$ cat config.mk
export PLATFORM = asap7
export DESIGN_NAME = ucode_sequencer
export DESIGN_NICKNAME = d
export VERILOG_FILES = /design/src/rtl/ucode_pkg.sv /design/src/rtl/ucode_rom.sv /design/src/rtl/ucode_sequencer.sv
export SDC_FILE = /design/constraint.sdc
export NUM_CORES = 1
export LEC_CHECK = 0
export ABC_AREA = 1
export ABC_CLOCK_PERIOD_IN_PS = 470
export BUFFER_PORTS_ARGS = -buffer_cell BUFx2_ASAP7_75t_R
export CORE_AREA = 1 1 12.4 12.6
export CORNER = TC
export CTS_BUF_LIST = BUFx8_ASAP7_75t_R BUFx16f_ASAP7_75t_R
export CTS_CLUSTER_DIAMETER = 10
export DETAILED_ROUTE_END_ITERATION = 16
export DIE_AREA = 0 0 13.4 13.6
export GPL_TIMING_DRIVEN = 0
export MAX_ROUTING_LAYER = M5
export PLACE_DENSITY = 0.67
export SLEW_MARGIN = 20
export SYNTH_ARGS = -nofsm -noshare
export SYNTH_HDL_FRONTEND = slang
export SYNTH_HIERARCHICAL = 1
export SYNTH_MINIMUM_KEEP_SIZE = 0
export SYNTH_SLANG_ARGS = --single-unit
export TNS_END_PERCENT = 10
$ cat constraint.sdc
# times in ps, capacitances in fF
create_clock -name clk -period 470 [get_ports clk]
set_input_delay 70.5 -clock clk [delete_from_list [all_inputs] [get_ports clk]]
set_output_delay 70.5 -clock clk [all_outputs]
set_load 1 [all_outputs]
$ cat src/rtl/ucode_pkg.sv
// Shared constants for the multiply microcode sequencer: opcodes, template fields,
// routine lengths and the sequencer state type.
package ucode_pkg;

    localparam int          UC_DEPTH = 16;
    localparam logic [31:0] NOP_WORD = 32'hC800_0000;

    // Multiply opcodes expanded by the sequencer (signed/unsigned x reg/imm)
    localparam logic [6:0] OP_MUL_SR = 7'b0010000;
    localparam logic [6:0] OP_MUL_UR = 7'b0011000;
    localparam logic [6:0] OP_MUL_SI = 7'b0110000;
    localparam logic [6:0] OP_MUL_UI = 7'b0111000;

    localparam logic [3:0] SEL_RD = 4'hF;
    localparam logic [3:0] SEL_RS = 4'hE;

    localparam logic [4:0] LEN_SR = 5'd8;
    localparam logic [4:0] LEN_UR = 5'd6;
    localparam logic [4:0] LEN_SI = 5'd4;
    localparam logic [4:0] LEN_UI = 5'd3;

    localparam logic [6:0] UOP_MOV = 7'b0000001;
    localparam logic [6:0] UOP_ADD = 7'b0000010;
    localparam logic [6:0] UOP_SHL = 7'b0000011;
    localparam logic [6:0] UOP_SHR = 7'b0000100;
    localparam logic [6:0] UOP_AND = 7'b0000101;
    localparam logic [6:0] UOP_LDI = 7'b0000110;
    localparam logic [6:0] UOP_NEG = 7'b0000111;

    typedef enum logic {
        IDLE = 1'b0,
        RUN  = 1'b1
    } state_t;

    function automatic logic is_mul_op(input logic [6:0] op);
        return (op == OP_MUL_SR) || (op == OP_MUL_UR) ||
               (op == OP_MUL_SI) || (op == OP_MUL_UI);
    endfunction

    function automatic logic [4:0] routine_len(input logic [6:0] op);
        logic [4:0] len;
        case (op)
            OP_MUL_SR: len = LEN_SR;
            OP_MUL_UR: len = LEN_UR;
            OP_MUL_SI: len = LEN_SI;
            OP_MUL_UI: len = LEN_UI;
            default:   len = 5'd1;
        endcase
        return len;
    endfunction

    // Template layout: {uop, rd/selector, rs/selector, substitute-imm flag, imm}
    function automatic logic [31:0] tmpl(input logic [6:0] uop, input logic [3:0] rd,
                                         input logic [3:0] rs, input logic sub,
                                         input logic [15:0] imm);
        return {uop, rd, rs, sub, imm};
    endfunction

endpackage

$ cat src/rtl/ucode_rom.sv
// Combinational template store: (opcode, line) -> 32-bit micro-instruction template.
// Lines past a routine's end read as NOP_WORD.
module ucode_rom
    import ucode_pkg::*;
(
    input  logic [6:0]  op,
    input  logic [3:0]  line,
    output logic [31:0] template
);

    always_comb begin
        template = NOP_WORD;
        case (op)
            OP_MUL_SR: begin
                case (line)
                    4'd0:    template = tmpl(UOP_ADD, SEL_RD, SEL_RS, 1'b0, 16'h0000);
                    4'd1:    template = tmpl(UOP_MOV, 4'h1,   SEL_RS, 1'b0, 16'h0000);
                    4'd2:    template = tmpl(UOP_LDI, 4'h2,   4'h0,   1'b0, 16'h0010);
                    4'd3:    template = tmpl(UOP_AND, 4'h3,   4'h1,   1'b0, 16'h0001);
                    4'd4:    template = tmpl(UOP_SHL, 4'h1,   4'h1,   1'b0, 16'h0001);
                    4'd5:    template = tmpl(UOP_SHR, SEL_RS, SEL_RS, 1'b0, 16'h0001);
                    4'd6:    template = tmpl(UOP_NEG, SEL_RD, SEL_RD, 1'b0, 16'h0000);
                    4'd7:    template = tmpl(UOP_ADD, SEL_RD, 4'h2,   1'b0, 16'h0000);
                    default: template = NOP_WORD;
                endcase
            end
            OP_MUL_UR: begin
                case (line)
                    4'd0:    template = tmpl(UOP_MOV, 4'h1,   SEL_RD, 1'b0, 16'h0000);
                    4'd1:    template = tmpl(UOP_MOV, 4'h2,   SEL_RS, 1'b0, 16'h0000);
                    4'd2:    template = tmpl(UOP_LDI, SEL_RD, 4'h0,   1'b0, 16'h0000);
                    4'd3:    template = tmpl(UOP_AND, 4'h3,   4'h2,   1'b0, 16'h0001);
                    4'd4:    template = tmpl(UOP_SHL, 4'h1,   4'h1,   1'b0, 16'h0001);
                    4'd5:    template = tmpl(UOP_ADD, SEL_RD, 4'h1,   1'b0, 16'h0000);
                    default: template = NOP_WORD;
                endcase
            end
            OP_MUL_SI: begin
                case (line)
                    4'd0:    template = tmpl(UOP_LDI, 4'h2,   4'h0,   1'b1, 16'h0000);
                    4'd1:    template = tmpl(UOP_MOV, 4'h1,   SEL_RS, 1'b0, 16'h0000);
                    4'd2:    template = tmpl(UOP_SHL, 4'h1,   4'h1,   1'b0, 16'h0004);
                    4'd3:    template = tmpl(UOP_ADD, SEL_RD, 4'h1,   1'b1, 16'h0000);
                    default: template = NOP_WORD;
                endcase
            end
            OP_MUL_UI: begin
                case (line)
                    4'd0:    template = tmpl(UOP_LDI, 4'h2,   4'h0,   1'b1, 16'h0000);
                    4'd1:    template = tmpl(UOP_AND, SEL_RD, SEL_RS, 1'b0, 16'hFFFF);
                    4'd2:    template = tmpl(UOP_ADD, SEL_RD, 4'h2,   1'b0, 16'h0000);
                    default: template = NOP_WORD;
                endcase
            end
            default: template = NOP_WORD;
        endcase
    end

endmodule

$ cat src/rtl/ucode_sequencer.sv
// Multiply-expansion microcode responder: captures the issuing instruction, then serves
// operand-substituted template lines indexed by fetch's ghost_PC and checks the line protocol.
module ucode_sequencer
    import ucode_pkg::*;
(
    input  logic        clk,
    input  logic        rst,
    input  logic [6:0]  op_in,
    input  logic [3:0]  rd_in,
    input  logic [3:0]  rs_in,
    input  logic [15:0] imm_in,
    input  logic        issue,
    input  logic        ucode_flag,
    input  logic [3:0]  ghost_PC,
    output logic [31:0] ghost_instruction,
    output logic        ucode_done,
    output logic        busy,
    output logic        seq_err
);

    state_t      state;
    logic [6:0]  cap_op;
    logic [3:0]  cap_rd;
    logic [3:0]  cap_rs;
    logic [15:0] cap_imm;
    logic [3:0]  step;

    logic [31:0] tmpl_word;
    logic [4:0]  len;
    logic        run;
    logic        in_range;

    ucode_rom u_rom (
        .op       (cap_op),
        .line     (ghost_PC),
        .template (tmpl_word)
    );

    function automatic logic [3:0] sel_reg(input logic [3:0] sel, input logic [3:0] rd,
                                           input logic [3:0] rs);
        logic [3:0] r;
        case (sel)
            SEL_RD:  r = rd;
            SEL_RS:  r = rs;
            default: r = sel;
        endcase
        return r;
    endfunction

    assign run      = (state == RUN);
    assign len      = routine_len(cap_op);
    assign in_range = ({1'b0, ghost_PC} < len);
    assign busy     = run;

    always_comb begin
        ghost_instruction = NOP_WORD;
        ucode_done        = 1'b0;
        if (run && in_range) begin
            ghost_instruction = {tmpl_word[31:25],
                                 sel_reg(tmpl_word[24:21], cap_rd, cap_rs),
                                 sel_reg(tmpl_word[20:17], cap_rd, cap_rs),
                                 1'b0,
                                 tmpl_word[16] ? cap_imm : tmpl_word[15:0]};
            ucode_done        = ({1'b0, ghost_PC} == (len - 5'd1));
        end
    end

    always_ff @(posedge clk or negedge rst) begin
        if (!rst) begin
            state   <= IDLE;
            cap_op  <= '0;
            cap_rd  <= '0;
            cap_rs  <= '0;
            cap_imm <= '0;
            step    <= '0;
            seq_err <= 1'b0;
        end else begin
            case (state)
                IDLE: begin
                    if (issue && is_mul_op(op_in)) begin
                        cap_op  <= op_in;
                        cap_rd  <= rd_in;
                        cap_rs  <= rs_in;
                        cap_imm <= imm_in;
                        step    <= '0;
                        state   <= RUN;
                    end
                end
                RUN: begin
                    if (ucode_flag) begin
                        step <= step + 4'd1;
                        if ((ghost_PC != step) || !in_range)
                            seq_err <= 1'b1;
                        if (ucode_done)
                            state <= IDLE;
                    end else begin
                        // Fetch abandoned the routine (left sUcode early or was reset)
                        seq_err <= 1'b1;
                        state   <= IDLE;
                    end
                end
                default: state <= IDLE;
            endcase
        end
    end

endmodule

Word level (Yosys, flattened, before mapping) --
Memory sizes are Yosys's and may differ from the RTL's. Index checks and enable logic that the tools add are counted.
Storage, ports and cells: register bits 37, bits in latches 0, memory bits (writable) 0, bits in read-only memories 104, input bits 39, output and inout port bits 35, logic and storage cells 65, memories 1
Operators by class: add/subtract/negate cells 2, multiply operators 0, div/mod/pow operators 0, $lt $le $gt $ge 1, eq/ne operators 22, shift operators 0, multiplexer cells 20, bitwise logic cells 1, reduce and logical (&&, ||, !) cells 11
Memories:
- (name not given) | depth 8, bits a word 13, read ports 1, clocked after Yosys merged registers in 0, write ports 0, line ucode_rom.sv:15 | case (line)
Operator list (count):
- one-hot mux 32 bit (4 select lines) | 2
- one-hot mux 32 bit (6 select lines) | 1
- one-hot mux 32 bit (3 select lines) | 1
- two-way mux 32 bit | 2
- == test 7 x 5 -> 1 bit, second input constant | 4
- == test 7 x 6 -> 1 bit, second input constant | 4
- one-hot mux 4 bit (2 select lines) | 3
- == test 4 bit, second input constant | 4
- two-way mux 16 bit | 1
- one-hot mux 4 bit (4 select lines) | 1
- == test 4 x 2 -> 1 bit, second input constant | 2
- == test 4 x 3 -> 1 bit, second input constant | 2
- two-way mux 4 bit | 2
- two-way mux 1 bit | 6
- AND reduction 2 bit | 3
- == test 4 x 5 -> 1 bit | 1
- less-than comparator 4 x 5 -> 1 bit | 1
- subtractor 5 x 1 -> 5 bit, second input constant | 1
- adder 4 x 1 -> 4 bit, second input constant | 1
- == test 4 x 1 -> 1 bit, second input constant | 1
- zero test 4 bit | 1
- logical OR 1 bit | 4
- != test 2 bit, second input constant | 2
- != test 4 bit | 1
- other kinds (5) | 6

Logic depth before layout (Yosys ltp) --
Gate-level depths: netlist of run 1.
depth after elaboration 8, gate-level depth with buffers 14, mapped depth without buffers 13

Cells and area by module --
Netlist of run 1, hierarchy kept.
Modules (own cells, without submodules):
- ucode_sequencer | instances 1, cells an instance 301, area each 40.649 um2, sequential area each 14.026 um2
- ucode_rom | instances 1, cells an instance 154, area each 15.907 um2, sequential area each 0.000 um2

Worst setup path before layout of run 1 --
Ideal clock, no wire load.
path type register to output, start reg cap_op[5], end out ghost_instruction[21], arrival 372.4 ps, data required time 399.5 ps, slack 27.1 ps, stages on the path, launching flop included 14, path buffers 1, path through DFFASRHQNx1 > INVx1 > INVx1 > NAND3x1 > NOR2x2 > AND2x2 > AOI21x1 > NAND2x1 > BUFx2 > AND3x1 > AND2x2 > INVx1 > OA21x2 > AND2x4
Between the ends: longest elaborated chain between the ends 5, elaborated cells between the ends (all ways) 12, those cells by class order compare (1); eq/ne (6); mux (4); reduce/logical (1)
Ends and longest elaborated chain:
- start, declared | line ucode_sequencer.sv:22 | logic [6:0] cap_op;
- start signal, assigned | line ucode_sequencer.sv:81 | cap_op <= op_in;
- == test 7 x 6 -> 1 bit or == test 7 x 5 -> 1 bit (tied branches) | line ucode_rom.sv:13 | case (op)
- one-hot mux 32 bit (4 select lines) (*) | line ucode_rom.sv:13
- named net tmpl_word[23] | line ucode_sequencer.sv:28 | logic [31:0] tmpl_word;
- == test 4 bit | line ucode_sequencer.sv:42 | case (sel)
- one-hot mux 4 bit (2 select lines) (*) | line ucode_sequencer.sv:42
- two-way mux 32 bit (*) | line ucode_sequencer.sv:58 | if (run && in_range) begin
- end, declared | line ucode_sequencer.sv:15 | output logic [31:0] ghost_instruction,
The timed path passes the listed nets; every way through them passes the cells marked *.

Final worst setup path of run 1 --
start reg cap_op[6], end out ghost_instruction[23]
Same word-level chain as after synthesis.

==> results.yml, run 1 <==
status:
  run_status: "finished clean"
worst_hold_path:
  hp-class: "input pin to flop"
timing:
  worst_slew_pin_slew_ps: 166.6
  timing.final.hold_violations: 0
  number_of_max_slew_violations_in_the_final_report: 0
  clock_skew_ps: 1.611
  timing.slew.headroom_pct: 47.93
  final_period_minus_worst_setup_slack_ps: 466.5
  setup_viol: 0
  max_freq_ghz: 2.144
  grt_setup_unrepaired: "yes"
  min_period_over_period_pct: 99.25
  final_critical_path_setup_slack_ps: 3.517
cells_and_area:
  sequential_cell_area_um2: 14.03
  nets: 642
  flow.area_growth_from_synthesis_pct: 26.78
  ant_cells: 0
  drive_above_1_share_pct: 46.52
  multi_input_comb_area_um2: 37.32
  final-instance-count-excl-fill: 688
  fillerInstances: 708
synthesis:
  synthesis.instances: 455
  dominantRegCellSynth: "DFFASRHQNx1"
  ys_warn_count: 33
  synth_seq_area_share_pct: 24.80
  syn_avg_cell_area_um2: 0.1243
  synth_area_um2: 56.56
  synthDominantAreaCellType: "DFFASRHQNx1"
  yosys_register_bits: 37
  synth_top_area_share_pct: 24.80
  synth_commonest_cells: "NAND2x1, INVx1, NOR2x1"
  netlist_top_cells_area: "DFFASRHQNx1, NAND2x1, AND2x4, NOR2x1, AO21x1"
  synthArstFlopShare_pct: 100.0
  yosysMostFrequentCell: "NAND2x1"
  synthDistinctLibCells: 38
critical_path:
  critical_path.endpoint_type: "output port"
  timing.critical_path.fanout_max: 5
  data_required_critical_path_ps: 400
  setup.worst_path.class: "flop to output port"
  startpoint_type: "flop"
  critPathArrivalTime_ps: 396
place:
  dp_hpwl_um: 921.8
  routabilityCongestion: 0.5625
  numPlacedInstances: 646
  pre_cts_ws_ps: -36.30
  portBuffers: 70
global_route:
  track_usage_pct: 10.27
  grt_pass1_wl_um: 1867
  via_count_of_the_first_global_routing_pass: 4057
  globalRouteOverflowTotal: 0
  pin_count_of_the_biggest_net_entering_global_routing: 38
clock_tree:
  clock-root-buffer: "BUFx8"
  clock-sinks: 37
  insertion_delay_ps: 47
  cts-htree-levels: 2
  hold_buffers: 0
  cts.clk_slew.worst_paths_ps: 16
  cts_made_buffers: 5
  tritoncts: "done"
  clockBufferDepth: 2
routing:
  routed_via_density: 6.106
  remaining_antenna_violation_count_after_routing: 0
  m2Wirelength_um: 430
  drc: 0
  top_layer_used: "M5"
  via_count: 4201
  drt_iter0_drc: 40
  totalWireLength_um: 1146
  routed-wl-m3_um: 591
  detailedRoute.firstPassIterationCount: 2
  wire_per_inst_um: 1.666
  wire_length_on_m4_um: 78
pwr:
  powerDensity_nw_per_um2: 5357
  peakVddDrop_uv: 2747
  static-leakage-power_nw: 67.72
die:
  starting_density_of_the_core_pct: 43.98
  dieArea_um2: 182.2
  row_count: 42
  die_width_um: 13.40
  floorplan.core_area_um2: 128.6
  floorplan.io_pins: 74
  die_height_um: 13.60
flow_run:
  cap_viol_max_count: 0
per-stage QoR:
| stage | power, mW | hold WS [ps] | area, um2 | TNS (ps) | utilization (%) |
|---|---|---|---|---|---|
| after floorplan | 0.2579 | 49.34 | 58.17 | 0 | - |
| after global placement | 0.2785 | 55.29 | 65.73 | -143.8 | 51.11 |
| after detailed placement | 0.2803 | 56.23 | 65.73 | -186.0 | 51.11 |
| after CTS | 0.3768 | 41.49 | 70.12 | -1.354 | 54.52 |
| after global routing | 0.3983 | 40.54 | 71.70 | -63.75 | 55.76 |
| final | 0.3841 | 42.33 | 71.70 | 0 | 55.76 |
what timing repair did:
| item | in CTS | in global routing |
|---|---|---|
| hold endpoints to repair | 0 | 0 |
| setup buffers | 24 | 10 |
| pin swaps | 12 | 15 |
| setup endpoints to repair | 22 | 24 |
| resized for setup | 22 | 17 |
layout by cell type, fill, tap and decap left out, drive strengths merged, types with 6 or more instances in the layout:
cell type | synthesis | layout
AOI21 | 13 | 13
INV | 58 | 60
OAI21 | 11 | 11
AO21 | 34 | 34
OA21 | 21 | 21
AOI22 | 6 | 6
AND2 | 47 | 47
XNOR2 | 8 | 8
DFFASRHQN | 37 | 37
NAND3 | 17 | 17
NOR2 | 54 | 54
TIEHI | 1 | 37
BUF | 35 | 145
NOR3 | 7 | 7
AND3 | 18 | 18
NAND2 | 66 | 66
kinds of logic after synthesis:
family,Yosys count,synth area share (%)
simple gates,217,43.39
compound gates,94,17.76
buf+inv,93,10.67
flops,37,24.80
xor+xnor,11,3.145
other cells,3,0.2320
worst max-delay path, cell delays in order, from the launching register on:
cell and delay [ps]:
DFFASRHQNx1 76, INVx3 19, INVx4 14, NAND3x2 24
NOR2x2 24, AND2x4 24, AOI21x1 13, NAND2x1 15
BUFx3 22, AND3x4 26, AND2x4 21, AO221x1 32
AND2x4 21, BUFx6f 15
flip-flops by register name, summed over array words and instances (netlist names):
name	count
step	4
cap_rd	4
cap_op	7
busy	1
seq_err	1
cap_rs	4
cap_imm	16
metal layers:
layer	track usage, %	vias to the layer above
M7	-	-
M1	-	1684
M4	1.846	47
M6	-	0
M5	2.099	0
M2	17.35	2283
M3	16.82	187
area by class of cell:
cell class | count | area share (%)
plain buffers | 35 | 4.494
clock inverters | 2 | 0.2237
tie cells | 40 | 2.440
well taps | 84 | 3.416
clock buffers | 6 | 1.464
flip-flops and latches | 37 | 19.56
multi-input cells | 322 | 52.05
repair buffers | 104 | 12.14
inverters | 58 | 4.209
path summary, 6_finish.rpt:
| path | cells after the start | start | end | slack [ps] |
|---|---|---|---|---|
| min reg2reg | 1 | seq_err | seq_err | 55 |
| min | 2 | imm_in[7] | cap_imm[7] | 42 |
| max reg2reg | 11 | cap_op[3] | busy | 141 |
| max in group asynchronous | 1 | rst | seq_err | 384 |
| max | 13 | cap_op[6] | ghost_instruction[23] | 4 |
| min in group asynchronous | 1 | rst | cap_imm[13] | 45 |
where the power goes:
part / internal, mW / switching, mW
Combinational: 0.0878 / 0.0959
Clock: 0.0451 / 0.0336
Sequential: 0.104 / 0.0178
Power figures use the tool's default switching activity.
==> run 2, diff against run 1 <==
--- a/config.mk
+++ b/config.mk
@@ -15,7 +15,6 @@
 export DETAILED_ROUTE_END_ITERATION = 16
 export DIE_AREA = 0 0 13.4 13.6
 export GPL_TIMING_DRIVEN = 0
-export MAX_ROUTING_LAYER = M5
 export PLACE_DENSITY = 0.67
 export SLEW_MARGIN = 20
 export SYNTH_ARGS = -nofsm -noshare
==> results.yml, run 2 (synthesized netlist as in run 1, its figures left out) <==
timing:
  worst_slew_pin_slew_ps: 166.9
  timing.final.hold_violations: 0
  grt_setup_unrepaired: "yes"
  setup_viol: 0
  number_of_max_slew_violations_in_the_final_report: 0
  timing.slew.headroom_pct: 47.83
  final_period_minus_worst_setup_slack_ps: 466.6
  clock_skew_ps: 2.055
  max_freq_ghz: 2.143
  timing.hold.ws_ps: 42.33
  min_period_over_period_pct: 99.27
critical_path:
  max_stage_delay_ps: 76
  timing.critical_path.cells: "INVx3 -> INVx4 -> NAND3x2 -> NOR2x2 -> AND2x4 -> AOI21x1 -> NAND2x1 -> BUFx3 -> AND3x4 -> AND2x4 -> AO221x1 -> AND2x4 -> BUFx6f"
  critical_path.endpoint_type: "output port"
  critPathArrivalTime_ps: 396
  setup.reg_to_reg.worst_slack_ps: 141
  data_required_critical_path_ps: 400
  setup.worst_path.class: "flop to output port"
  startpoint_type: "flop"
  worst_path_max_delay_cell: "DFFASRHQNx1"
  r2r-end: "busy"
  cpMostUsedCell: "AND2x4"
  timing.critical_path.fanout_max: 5
  worst-r2r-cell-count: 11
  rr_startpoint: "cap_op[3]"
cells_and_area:
  layout.cells.most_common_list: "BUFx2, NAND2x1, NOR2x1, INVx1"
  registers.top_by_ff_count: "cap_imm"
  utilization_pct: 55.84
  largest_register_ffs: 16
  ant_cells: 0
  fillerInstances: 706
  flow.area_growth_from_synthesis_pct: 26.97
  drive_above_1_share_pct: 46.52
  layout_commonest_cell: "BUFx2"
  reg_top3: "cap_imm (16), cap_op (7)"
  nets: 642
flow_run:
  cap_viol_max_count: 0
global_route:
  pin_count_of_the_biggest_net_entering_global_routing: 38
  track_usage_pct: 7.863
  globalRouteOverflowTotal: 0
  via_count_of_the_first_global_routing_pass: 4062
  grt_pass1_wl_um: 1862
worst_hold_path:
  hp-class: "input pin to flop"
  worst_hold_path.endpoint: "cap_imm[7]"
  min_from: "imm_in[7]"
  min_delay_path_depth: 2
clock_tree:
  hold_buffers: 0
  insertion_delay_ps: 48
  cts-htree-levels: 2
  clockBufferDepth: 2
  cts_made_buffers: 5
  tritoncts: "done"
  cts.clk_slew.worst_paths_ps: 16
  clock-sinks: 37
  clock-root-buffer: "BUFx8"
pwr:
  power.share.combinational_pct: 47.8
  static-leakage-power_nw: 68.05
  share_seq_of_total_power_pct: 31.6
  internal-power_mw: 0.2368
  power.clock.fraction_pct: 20.6
  power.switching_mw: 0.1476
  power.share.switching_pct: 38.40
  powerDensity_nw_per_um2: 5355
  peakVddDrop_uv: 2745
die:
  floorplan.core_area_um2: 128.6
  floorplan.io_pins: 74
  dieArea_um2: 182.2
  die_width_um: 13.40
  starting_density_of_the_core_pct: 43.98
  die_height_um: 13.60
  row_count: 42
routing:
  totalWireLength_um: 1147
  wire_per_inst_um: 1.667
  drt_iter0_drc: 36
  detailedRoute.firstPassIterationCount: 3
  drc: 0
  routed_via_density: 6.093
  remaining_antenna_violation_count_after_routing: 0
  via_count: 4192
place:
  routabilityCongestion: 0.5300
  portBuffers: 70
  dp_hpwl_um: 921.8
status:
  run_status: "finished clean"
[run 2: final cells by class]
class,count,area [um2],area share [%]
buffer,35,3.251,4.528
clock buffer,6,1.050,1.462
clock inverter,2,0.1604,0.2234
inverter,58,3.018,4.203
multi-input combinational,322,37.32,51.98
sequential,37,14.03,19.53
tap,84,2.449,3.411
tie,40,1.750,2.437
timing repair buffer,104,8.777,12.22
[run 2: worst max-delay path by stage]
stage / slack (ps) / end / from
after floorplan: 27 / ghost_instruction[21] / cap_op[5]
after global placement: -31 / ghost_instruction[17] / ghost_PC[0]
after detailed placement: -36 / ghost_instruction[17] / ghost_PC[0]
after CTS: -1 / ghost_instruction[21] / cap_op[6]
after global routing: -10 / ghost_instruction[24] / cap_op[6]
final: 3 / ghost_instruction[23] / cap_op[6]
[run 2: metal layers]
metal	vias up	GRT usage [%]	routed length [um]
M7	-	0	0
M6	0	0	0
M5	0	2.285	48
M4	45	2.000	84
M3	188	16.84	590
M2	2275	16.95	423
M1	1684	-	-
[run 2: power groups by stage]
stage	sequential, mW	combinational (mW)	clock, mW
2_1_floorplan	0.122	0.136	0
3_3_place_gp	0.124	0.154	0
3_5_place_dp	0.125	0.156	0
4_1_cts	0.122	0.175	0.0800
5_1_grt	0.123	0.192	0.0833
6_report	0.122	0.184	0.0791
[run 2: what timing repair did]
item,4_1_cts,5_1_grt
pin swaps,12,15
setup endpoints to repair,22,24
resized for setup,22,20
setup buffers,24,10
[run 2: per-stage QoR]
stage / std cells / setup slack (ps) / area, um2 / power (mW) / TNS (ps)
after floorplan: 492 / 27.06 / 58.17 / 0.2579 / 0
after global placement: 646 / -30.78 / 65.73 / 0.2785 / -142.9
after detailed placement: 646 / -36.17 / 65.73 / 0.2803 / -185.1
after CTS: 678 / -1.192 / 70.12 / 0.3768 / -1.192
after global routing: 688 / -9.553 / 71.81 / 0.3983 / -55.74
final: 688 / 3.416 / 71.81 / 0.3845 / 0
[run 2: critical path: cells and delay by family, from the launching register on]
kind            cells  cell delay, ps
compound gates      2              45
buf+inv             4              70
flops               1              76
simple gates        7             155
